`config.mk`:
```
export PLATFORM = ihp-sg13g2
export DESIGN_NAME = fetch_pc_unit
export DESIGN_NICKNAME = d
export VERILOG_FILES = /design/src/rtl/fetch_pc_unit.sv
export SDC_FILE = /design/constraint.sdc
export NUM_CORES = 1
export LEC_CHECK = 0
export BUFFER_PORTS_ARGS = -buffer_cell sg13g2_buf_2
export CORE_ASPECT_RATIO = 0.5
export CORE_MARGIN = 22
export CORE_UTILIZATION = 45
export CTS_CLUSTER_DIAMETER = 200
export CTS_CLUSTER_SIZE = 8
export DETAILED_ROUTE_END_ITERATION = 10
export PLACE_DENSITY = 0.68
export SLEW_MARGIN = 15
export SYNTH_ARGS = -nofsm -noshare
export SYNTH_HDL_FRONTEND = slang
export SYNTH_SLANG_ARGS = --single-unit
```
`constraint.sdc`:
```
create_clock -name clk -period 4 [get_ports clk]
set_clock_uncertainty 0.2 [all_clocks]
set_input_delay 0.8 -clock clk [delete_from_list [all_inputs] [get_ports clk]]
set_output_delay 0.8 -clock clk [all_outputs]
set_load 0.01 [all_outputs]
```
`src/rtl/fetch_pc_unit.sv`:
```
`default_nettype none
// ============================================================================
// Module      : fetch_pc_unit
// Description : Instruction-fetch stage sitting directly in front of the
//               instruction ROM. Holds the PC and selects the next PC
//               (sequential, jump or branch). Drives the ROM word address
//               and forwards the fetched word to decode. Any next-PC outside
//               the ROM window stops fetch with a sticky fault until reset.
// Revision    : 1.0 - initial release
// ----------------------------------------------------------------------------
// Parameters
//   RESET_PC   byte address loaded on reset (word-aligned, inside window)
//   ROM_AW     ROM word-address width; window = 0 .. (2^ROM_AW)*4-1 bytes
// Ports
//   clk         in   1       clock, rising edge
//   rst         in   1       synchronous reset, active-high
//   stall       in   1       hold PC this cycle
//   jump_taken  in   1       J-type redirect request
//   jump_index  in   26      J-type instr_index field
//   br_taken    in   1       branch redirect request (already resolved)
//   br_offset   in   16      signed word offset of the branch
//   rom_addr    out  ROM_AW  ROM word address, from the pc register only
//   rom_inst    in   32      ROM data, same cycle
//   pc          out  32      current PC (byte address)
//   pc_plus4    out  32      pc + 4 (link value)
//   inst        out  32      rom_inst while valid, otherwise NOP (0)
//   inst_valid  out  1       high only in RUN
//   fault       out  1       sticky out-of-window fault
//   fetch_cnt   out  32      number of accepted fetches (wraps)
// ============================================================================
module fetch_pc_unit #(
  parameter logic [31:0] RESET_PC = 32'h0000_0000,
  parameter int          ROM_AW   = 5
) (
  input  logic              clk,
  input  logic              rst,
  input  logic              stall,
  input  logic              jump_taken,
  input  logic [25:0]       jump_index,
  input  logic              br_taken,
  input  logic [15:0]       br_offset,
  output logic [ROM_AW-1:0] rom_addr,
  input  logic [31:0]       rom_inst,
  output logic [31:0]       pc,
  output logic [31:0]       pc_plus4,
  output logic [31:0]       inst,
  output logic              inst_valid,
  output logic              fault,
  output logic [31:0]       fetch_cnt
);

  typedef enum logic [1:0] {
    BOOT = 2'd0,
    RUN  = 2'd1,
    HALT = 2'd2
  } state_t;

  state_t      state_r, state_next;
  logic [31:0] pc_r, pc_next;
  logic        fault_r, fault_next;
  logic [31:0] fetch_cnt_r, fetch_cnt_next;

  logic [31:0] seq_target;
  logic [31:0] jump_target;
  logic [31:0] br_target;
  logic [31:0] target;
  logic        out_of_window;

  // ---------------------------------------------------------------------------
  // Target computation. Every candidate is word-aligned by construction, so
  // only the upper bits need checking against the ROM window.
  // ---------------------------------------------------------------------------
  assign seq_target  = pc_r + 32'd4;
  assign jump_target = {seq_target[31:28], jump_index, 2'b00};
  assign br_target   = seq_target + {{14{br_offset[15]}}, br_offset, 2'b00};

  always_comb begin
    target = seq_target;
    if (jump_taken) begin
      target = jump_target;
    end else if (br_taken) begin
      target = br_target;
    end
  end

  assign out_of_window = |target[31:ROM_AW+2];

  // ---------------------------------------------------------------------------
  // Next-state / next-PC logic
  // ---------------------------------------------------------------------------
  always_comb begin
    state_next     = state_r;
    pc_next        = pc_r;
    fault_next     = fault_r;
    fetch_cnt_next = fetch_cnt_r;
    case (state_r)
      BOOT: begin
        state_next = RUN;
      end
      RUN: begin
        // A stalled requester keeps its request up, so nothing is lost here.
        if (!stall) begin
          if (out_of_window) begin
            fault_next = 1'b1;
            state_next = HALT;
          end else begin
            pc_next        = target;
            fetch_cnt_next = fetch_cnt_r + 32'd1;
          end
        end
      end
      HALT: begin
        state_next = HALT;
      end
      default: begin
        state_next = BOOT;
      end
    endcase
  end

  always_ff @(posedge clk) begin
    if (rst) begin
      state_r     <= BOOT;
      pc_r        <= RESET_PC;
      fault_r     <= 1'b0;
      fetch_cnt_r <= 32'd0;
    end else begin
      state_r     <= state_next;
      pc_r        <= pc_next;
      fault_r     <= fault_next;
      fetch_cnt_r <= fetch_cnt_next;
    end
  end

  // ---------------------------------------------------------------------------
  // Outputs. rom_addr is taken straight from the pc register so no request
  // input has a combinational path to the ROM address.
  // ---------------------------------------------------------------------------
  assign rom_addr   = pc_r[ROM_AW+1:2];
  assign pc         = pc_r;
  assign pc_plus4   = seq_target;
  assign inst_valid = (state_r == RUN);
  assign inst       = inst_valid ? rom_inst : 32'h0000_0000;
  assign fault      = fault_r;
  assign fetch_cnt  = fetch_cnt_r;

endmodule
`default_nettype wire

```
==> results of run 1 <==
-- metal layers --
| metal | track usage | wire (um) | part of all wire |
|---|---|---|---|
| Metal5 | 0 | 30 | 0.00079 |
| Metal4 | 0.00435 | 1930 | 0.051 |
| Metal3 | 0.169 | 17400 | 0.46 |
| Metal2 | 0.256 | 18500 | 0.49 |
-- cell families after synthesis --
| kind of cell | count (synthesis) | share of synthesized area |
|---|---|---|
| buffers and inverters | 175 | 0.102 |
| and+or+nand+nor | 530 | 0.373 |
| AOI/OAI and AO/OA | 196 | 0.154 |
| other | 2 | 0.00109 |
| muxes | 32 | 0.0436 |
| xor gates and xnor gates | 80 | 0.0873 |
| DFF | 65 | 0.239 |
-- worst max path at each step --
stage / end / slack, ns / cells past startpoint
finish: fetch_cnt[3]$_SDFFE_PP0P_ / 0.19 / 19
global route: fetch_cnt[12]$_SDFFE_PP0P_ / 0.003 / 19
CTS: fetch_cnt[2]$_SDFFE_PP0P_ / 0.15 / 21
detailed placement: fetch_cnt[2]$_SDFFE_PP0P_ / -0.002 / 19
global placement: fetch_cnt[10]$_SDFFE_PP0P_ / 0.03 / 19
floorplan: fetch_cnt[15]$_SDFFE_PP0P_ / 0.49 / 20
-- where the power goes --
| part | switching, mW | internal [mW] |
|---|---|---|
| clock network | 0.274 | 0.609 |
| registers | 0.00120 | 0.883 |
| logic | 0.112 | 0.0841 |
| total | 0.388 | 1.58 |
-- critical path, cell delays in order --
cell	delay, ns
buf_2	0.08
nor3_1	0.05
nor4_1	0.26
a22oi_1	0.22
or4_1	0.33
a21o_1	0.15
a221oi_1	0.16
buf_2	0.15
buf_2	0.11
o21ai_1	0.08
a22oi_1	0.14
xnor2_1	0.10
nor4_1	0.29
a21oi_2	0.15
buf_2	0.15
buf_1	0.16
nor4_1	0.21
xnor2_1	0.13
nor2_1	0.05
-- metrics by stage --
stage	instances	TNS, ns
3_3_place_gp	1352	0
2_1_floorplan	1147	0
4_1_cts	1384	0
3_5_place_dp	1352	-0.00178
6_report	1386	0
5_1_grt	1386	0
-- registers in the layout, indices dropped and copies added (netlist names) --
signal and cells:
pc 30, state_r 2, fault 1, fetch_cnt 32
-- repair_timing --
action,in CTS,in global routing
setup buffers,0,2
resized for setup,0,4
endpoints found under the setup margin,0,28
-- cells in the final DEF, fill, tap and decap left out, types with 2 or more instances in the layout --
cell type | synthesis | final
nor4_1 | 57 | 55
nand2_1 | 78 | 78
nor2b_1 | 16 | 16
xor2_1 | 10 | 10
buf_1 | 88 | 101
or4_1 | 6 | 6
and2_1 | 78 | 78
a21o_1 | 31 | 31
tiehi | 1 | 65
and4_1 | 17 | 17
buf_16 | 1 | 16
nor4_2 | 4 | 6
a221oi_1 | 22 | 22
or3_1 | 5 | 5
inv_1 | 59 | 74
or2_1 | 16 | 16
nor3_1 | 54 | 54
mux2_1 | 32 | 32
nor2_1 | 81 | 81
a21oi_1 | 73 | 73
nand4_1 | 19 | 19
o21ai_1 | 52 | 52
nand3b_1 | 7 | 7
nor2_2 | 2 | 2
a22oi_1 | 17 | 17
buf_2 | 14 | 220
nand3_1 | 48 | 48
nand2b_1 | 23 | 23
and3_1 | 17 | 17
tielo | 1 | 4
xnor2_1 | 70 | 70
nor3_2 | 2 | 2
dfrbpq_1 | 65 | 65
-- final cells by class --
| class | count | area (sq um) |
|---|---|---|
| clock buffer | 17 | 749 |
| clock inverter | 15 | 81.6 |
| fill | 1645 | 12100 |
| inverter | 60 | 328 |
| multi-input combinational | 838 | 8770 |
| sequential | 65 | 3180 |
| tie | 69 | 501 |
| timing repair buffer | 322 | 2740 |
==> reports/metrics.yaml, run 1 <==
status: "finished with violations"
failed_checks: "fanout limit"
overflow: 0
hp-class: "reg2reg"
relSlewSlack: 0.815
rsz0062_at_grt: "false"
startpoint_type: "primary input"
synth.most_common_cell: "buf_1"
rrSetupSlack_ns: 0.29
p_per_area_nw_per_um2: 120
syn_avg_cell_area_sq_um: 12.3
dieArea_sq_um: 47500
cp-end-kind: "flip-flop"
diodes: 0
first_iter_violations: 624
drive_above_1_share: 0.180
whs_ns: 0.0929
syn_inst: 1080
setup_viol: 0
grt_pass1_wl_um: 57800
ios: 214
die_w_um: 287
fmax_ghz: 0.262
grt_max_degree: 17
tightestPinTransition_ns: 0.464
utilization: 0.575
cap_viol_max_count: 0
crit_required_ns: 3.97
routed_wl_um: 37900
clk_path_buf_depth: 2
cts_tree: "done"
clk_latency_ns: 0.30
worstHoldStart: "pc[31]$_SDFFE_PP0P_"
reg2reg_depth: 21
wl_per_cell_um: 27.3
maxSlewViolCount: 0
ys_seq_area_frac: 0.239
dpl-instance-area_sq_um: 15500
netlist-cell-type-count: 37
drc: 0
grt_pass1_vias: 8436
totalPowerFinal_mw: 1.96
hold_viol: 0
ant_nets: 0
whs_endpoint: "pc[31]$_SDFFE_PP0P_"
timing.final.crit_share: 0.953
die_h_um: 166
syn_area_sq_um: 13300
antenna_found_initial: 0
routed_via_density: 6.20
layout.nets: 1452
io_buffers: 209
cts.reportedPaths.clkPinSlew_ns: 0.03
yosys.area.top_type_share: 0.239
gp_congestion: 0.633
finalCriticalPeriod_ns: 3.81
vias: 8589
root_buffer: "buf_8"
yosys_warnings: 1
dpl.hpwl_um: 31300
worstSetupPathType: "in2reg"
ys_ff_latch: 65
htreeDepth: 4
critPathMaxFanout: 8
drtPass1Iterations: 5
dp_slack_ns: -0.00178
postLayoutCellArea_sq_um: 16400
rr_startpoint: "pc[4]$_SDFFE_PP0P_"
drv_fanout: 1
min_path_cells: 1
yosys.area.top_type: "dfrbpq_1"
r2r-end: "fetch_cnt[3]$_SDFFE_PP0P_"
critPathArrivalTime_ns: 3.78
finalWorstSetupSlack_ns: 0.188
postCtsHoldBufs: 0
ir_drop_mv: 3.36
yosys_most_used_dff: "dfrbpq_1"
rows: 31
crit_path_start: "br_offset[1]"
clock_sinks: 65
core_sq_um: 28500
syn2layout_area_growth_pct: 22.9
leakage_nw: 836
initial_utilization: 0.467
synth.top_cells.by_count: "buf_1 (88), nor2_1 (81), and2_1 (78), nand2_1 (78), a21oi_1 (73)"
numCtsBuffers: 17
grt_util_all_layers: 0.105
well_tap_count: 0
synth_area_leaders: "dfrbpq_1 (24%), xnor2_1 (7.6%), and2_1 (5.3%)"
Note: power is estimated with default switching activity, not from simulation.
==> run 2, diff against run 1 <==
CORE_MARGIN = unset   (was 22)
==> reports/metrics.yaml, run 2 (synthesis gave the netlist of run 1 again) <==
status: "finished with violations"  # unchanged
failed_checks: "fanout limit"  # unchanged
metal4_length_um: 1840  # was 1930 um
cap_viol_max_count: 0  # unchanged
diodes: 0  # unchanged
timing.final.crit_share: 0.951  # was 0.953
ir_drop_mv: 4.84  # was 3.36 mV
finalWorstSetupSlack_ns: 0.197  # was 0.188 ns
overflow: 0  # unchanged
vias: 8558  # was 8,589
ios: 214  # unchanged
routed_via_density: 6.12  # was 6.20
layout_commonest_cell: "buf_2"  # unchanged
maxSlewViolCount: 0  # unchanged
nFillCells: 1680  # was 1,645
grt_util_all_layers: 0.112  # was 0.105
dpl.hpwl_um: 30900  # was 31,300 um
hold_viol: 0  # unchanged
clk_path_buf_depth: 2  # unchanged
routed_wl_um: 37700  # was 37,900 um
final_cell_mix: "buf_2 (220), buf_1 (110), nor2_1 (81), nand2_1 (78), and2_1 (78)"  # was buf_2 (220), buf_1 (101), nor2_1 (81), nand2_1 (78), and2_1 (78)
layout.nets: 1465  # was 1,452
worstSetupPathType: "reg2reg"  # was in2reg
rows: 31  # unchanged
crit_required_ns: 3.97  # about the same
drc: 0  # unchanged
dp_slack_ns: 0.0505  # was -0.00178 ns
dieArea_sq_um: 43600  # was 47,500 sq um
die_w_um: 278  # was 287 um
grt_max_degree: 17  # unchanged
clk_latency_ns: 0.29  # was 0.30 ns
critPathMaxFanout: 8  # unchanged
fmax_ghz: 0.263  # was 0.262 GHz
drtPass1Iterations: 5  # unchanged
cp-end-kind: "flip-flop"  # unchanged
multi_input_area_sq_um: 8770  # unchanged
drv_fanout: 1  # unchanged
root_buffer: "buf_8"  # unchanged
tightestPinTransition_ns: 0.449  # was 0.464 ns
critPathArrivalTime_ns: 3.78  # about the same
clock_sinks: 65  # unchanged
regArea_sq_um: 3180  # unchanged
largest_register_ffs: 32  # unchanged
dr_wl_metal3_um: 16900  # was 17,400 um
grt_pass1_wl_um: 57500  # was 57,800 um
drive_above_1_share: 0.182  # was 0.180
setup_viol: 0  # unchanged
well_tap_count: 0  # unchanged
leakage_nw: 817  # was 836 nW
cts.reportedPaths.clkPinSlew_ns: 0.03  # about the same
initial_utilization: 0.467  # unchanged
first_iter_violations: 618  # was 624
syn2layout_area_growth_pct: 23.9  # was 22.9%
totalPowerFinal_mw: 1.97  # was 1.96 mW
hp-class: "reg2reg"  # unchanged
relSlewSlack: 0.821  # was 0.815
core_sq_um: 28500  # unchanged
numCtsBuffers: 17  # unchanged
gp_congestion: 0.617  # was 0.633
antenna_found_initial: 0  # unchanged
startpoint_type: "flip-flop"  # was primary input
wl_metal2_um: 18900  # was 18,500 um
cts_tree: "done"  # unchanged
p_per_area_nw_per_um2: 120  # about the same
finalCriticalPeriod_ns: 3.80  # was 3.81 ns
utilization: 0.579  # was 0.575
htreeDepth: 4  # unchanged
die_h_um: 157  # was 166 um
io_buffers: 209  # unchanged
grt_pass1_vias: 8521  # was 8,436
wl_per_cell_um: 27.0  # was 27.3 um
ant_nets: 0  # unchanged
run 2: changes by cell type in the layout (fill, tap and decap cells not counted):
cell / previous run / this run
buf_1: 101 / 110
buf_4: 1 / 4
buf_8: 1 / 2
run 2: per-layer routing:
layer	part of all wire	track usage
Metal2	0.50	0.275
Metal3	0.45	0.183
Metal4	0.049	0.00153
Metal5	0.00087	0
run 2: where the power goes:
part	switching (mW)	internal [mW]	total [mW]
clock	0.280	0.609	0.890
sequential	0.00115	0.882	0.884
combinational	0.113	0.0851	0.198
total	0.394	1.58	1.97
run 2: worst max-delay path, cell delays in order (launching register included):
cell and delay [ns]:
dfrbpq_1 0.26, and4_1 0.23, buf_2 0.16, buf_1 0.18
nand2_1 0.12, a221oi_1 0.24, a22oi_1 0.21, a21o_1 0.17
a221oi_1 0.15, buf_2 0.17, buf_1 0.12, o21ai_1 0.12
nand2_1 0.12, mux2_1 0.20, a221oi_1 0.18, a21oi_2 0.12
buf_2 0.13, buf_1 0.16, nor4_1 0.25, xnor2_1 0.14
nor2_1 0.05
run 2: timing repair:
| item | 4_1_cts | 5_1_grt |
|---|---|---|
| setup buffers | 0 | 3 |
| hold buffers | 0 | 0 |
| setup endpoints to repair | 0 | 39 |
| resized for setup | 0 | 3 |
run 2: per-stage QoR:
stage	instances	hold WS, ns	setup TNS, ns	cell area (sq um)
detailed placement	1364	0.0841	0	15600
global route	1399	0.116	-0.0657	16500
finish	1399	0.0839	0	16500
global placement	1364	0.0736	0	15600
floorplan	1147	0.0951	0	13800
CTS	1396	0.0930	0	16400
run 2: path summary, 6_finish.rpt:
kind	start	end	slack (ns)	cells after the start
worst min register to register	pc[21]$_SDFFE_PP0P_	pc[21]$_SDFFE_PP0P_	0.08	1
worst min-delay path	pc[21]$_SDFFE_PP0P_	pc[21]$_SDFFE_PP0P_	0.08	1
worst max-delay path	pc[5]$_SDFFE_PP0P_	fetch_cnt[9]$_SDFFE_PP0P_	0.20	20
worst max register to register	pc[5]$_SDFFE_PP0P_	fetch_cnt[9]$_SDFFE_PP0P_	0.20	20
run 2: final cells by class:
class	count	area share
Multi-Input combinational cell	838	0.532
Sequential cell	65	0.193
Timing Repair Buffer	335	0.174
Clock buffer	17	0.0454
Tie cell	69	0.0304
Inverter	60	0.0199
Clock inverter	15	0.00495
==> run 3, diff against run 2 <==
clock period = 3.7 ns   (was 4 ns; I/O delays follow)
==> reports/metrics.yaml, run 3 (synthesis gave the netlist of run 1 again) <==
p_per_area_nw_per_um2: 127  # was 120 nW/um^2
grt_pass1_wl_um: 57100  # was 57,500 um
ios: 214  # unchanged
cp-end-kind: "flip-flop"  # unchanged
die_w_um: 278  # unchanged
overflow: 0  # unchanged
cts_tree: "done"  # unchanged
drtPass1Iterations: 5  # unchanged
initial_utilization: 0.467  # unchanged
die_h_um: 157  # unchanged
largest_register_ffs: 32  # unchanged
dr_wl_metal3_um: 17000  # was 16,900 um
timing.final.crit_share: 0.965
ant_nets: 0  # unchanged
clk_latency_ns: 0.30  # was 0.29 ns
critPathMaxFanout: 8  # unchanged
rr_startpoint: "pc[5]$_SDFFE_PP0P_"  # unchanged
final_cells: 1418  # was 1,399
postCtsHoldBufs: 0  # unchanged
hp-class: "reg2reg"  # unchanged
ir_drop_mv: 3.04  # was 4.84 mV
postLayoutCellArea_sq_um: 16700  # was 16,500 sq um
dieArea_sq_um: 43600  # unchanged
finalWorstSetupSlack_ns: 0.130  # was 0.197 ns
reg2reg_depth: 21  # was 20
relSlewSlack: 0.847  # was 0.821
diodes: 0  # unchanged
totalPowerFinal_mw: 2.13  # was 1.97 mW
antenna_found_initial: 0  # unchanged
cts.reportedPaths.clkPinSlew_ns: 0.03  # about the same
dp_slack_ns: -0.114  # was 0.0505 ns
first_iter_violations: 680  # was 618
metal4_length_um: 1610  # was 1840 um
tightestPinTransition_ns: 0.383  # was 0.449 ns
routed_via_density: 6.09  # was 6.12
root_buffer: "buf_8"  # unchanged
core_sq_um: 28500  # unchanged
final_cell_mix: "buf_2 (227), buf_1 (118), nor2_1 (80), nand2_1 (78), and2_1 (78)"  # was buf_2 (220), buf_1 (110), nor2_1 (81), nand2_1 (78), and2_1 (78)
crit_path_end: "fetch_cnt[8]$_SDFFE_PP0P_"  # was fetch_cnt[9]$_SDFFE_PP0P_
io_buffers: 209  # unchanged
critPathArrivalTime_ns: 3.54  # was 3.78 ns
routed_wl_um: 37000  # was 37,700 um
cap_viol_max_count: 0  # unchanged
layout.nets: 1484  # was 1,465
grt_max_degree: 17  # unchanged
finalCriticalPeriod_ns: 3.57
r2r-end: "fetch_cnt[8]$_SDFFE_PP0P_"  # was fetch_cnt[9]$_SDFFE_PP0P_
clock_sinks: 65  # unchanged
drive_above_1_share: 0.193  # was 0.182
status: "finished with violations"  # unchanged
dpl.hpwl_um: 30400  # was 30,900 um
crit_path_start: "br_offset[8]"  # was pc[5]$_SDFFE_PP0P_
htreeDepth: 4  # unchanged
syn2layout_area_growth_pct: 25.8  # was 23.9%
grt_util_all_layers: 0.111  # was 0.112
wl_metal2_um: 18200  # was 18,900 um
vias: 8629  # was 8,558
numCtsBuffers: 17  # unchanged
leakage_nw: 806  # was 817 nW
failed_checks: "fanout limit"  # unchanged
well_tap_count: 0  # unchanged
clk_path_buf_depth: 2  # unchanged
worstSetupPathType: "in2reg"  # was reg2reg
rows: 31  # unchanged
gp_congestion: 0.620  # was 0.617
maxSlewViolCount: 0  # unchanged
dpl-instance-area_sq_um: 15700  # was 15,600 sq um
drv_fanout: 1  # unchanged
layout_commonest_cell: "buf_2"  # unchanged
crit_required_ns: 3.67  # was 3.97 ns
placed_cells: 1368  # was 1,364
rrSetupSlack_ns: 0.21  # was 0.20 ns
drc: 0  # unchanged
min_path_cells: 2  # was 1
whs_ns: 0.0866  # was 0.0839 ns
grt_pass1_vias: 8567  # was 8,521
setup_viol: 0  # unchanged
hold_viol: 0  # unchanged
fmax_ghz: 0.280
wl_per_cell_um: 26.1  # was 27.0 um
startpoint_type: "primary input"  # was flip-flop
-- run 3: cell count changes in the layout (fill, tap and decap cells not counted), moves of 2 or more --
| cell | change |
|---|---|
| buf_4 | +3 |
| buf_2 | +7 |
| dfrbpq_2 | +2 |
| dfrbpq_1 | -2 |
| nor4_1 | -3 |
| buf_1 | +8 |
| nor4_2 | +3 |
-- run 3: metrics by stage --
stage / setup TNS, ns / util
after floorplan: 0 / -
after global placement: -0.0440 / 0.550
after detailed placement: -2.02 / 0.550
after CTS: 0 / 0.579
after global routing: -0.0799 / 0.588
final: 0 / 0.588
-- run 3: worst min-delay path by stage --
stage | to | startpoint
global route | pc[29]$_SDFFE_PP0P_ | pc[29]$_SDFFE_PP0P_
finish | pc[29]$_SDFFE_PP0P_ | pc[29]$_SDFFE_PP0P_
floorplan | fault$_SDFFE_PP0P_ | fault$_SDFFE_PP0P_
detailed placement | pc[29]$_SDFFE_PP0P_ | pc[29]$_SDFFE_PP0P_
global placement | pc[29]$_SDFFE_PP0P_ | pc[29]$_SDFFE_PP0P_
CTS | pc[29]$_SDFFE_PP0P_ | pc[29]$_SDFFE_PP0P_
-- run 3: what timing repair did --
action	4_1_cts	5_1_grt
pin swaps	2	14
setup endpoints to repair	36	65
resized for setup	1	18
setup buffers	0	18
-- run 3: cell type report --
| class | instances | area (sq um) |
|---|---|---|
| clock buffers | 17 | 749 |
| fillers | 1675 | 11700 |
| repair buffers | 354 | 3060 |
| clock inverters | 15 | 81.6 |
| inverters | 60 | 328 |
| tie cells | 69 | 501 |
| multi-input cells | 838 | 8820 |
| flip-flops and latches | 65 | 3190 |
-- run 3: report_power, final --
group | switching, mW | internal [mW]
Sequential | 0.00105 | 0.954
Combinational | 0.121 | 0.0930
Clock | 0.298 | 0.659
-- run 3: critical path, stage by stage --
cell and delay, ns:
buf_2 0.09, xnor2_1 0.13, mux2_1 0.17, a21oi_1 0.10, or4_1 0.29, a21o_1 0.15
a221oi_1 0.18, buf_2 0.15, buf_1 0.11, nand3_1 0.13, nand2_1 0.11, mux2_1 0.18
a221oi_1 0.19, a21oi_2 0.13, buf_2 0.15, buf_1 0.14, or2_1 0.16, or3_1 0.15
a21oi_1 0.07
-- run 3: layer usage --
layer,track usage,vias up,part of all wire
Metal5,0.000635,-,0.0039
Metal4,0.00133,17,0.044
Metal3,0.185,329,0.46
Metal2,0.266,3910,0.49
Metal1,-,4373,-
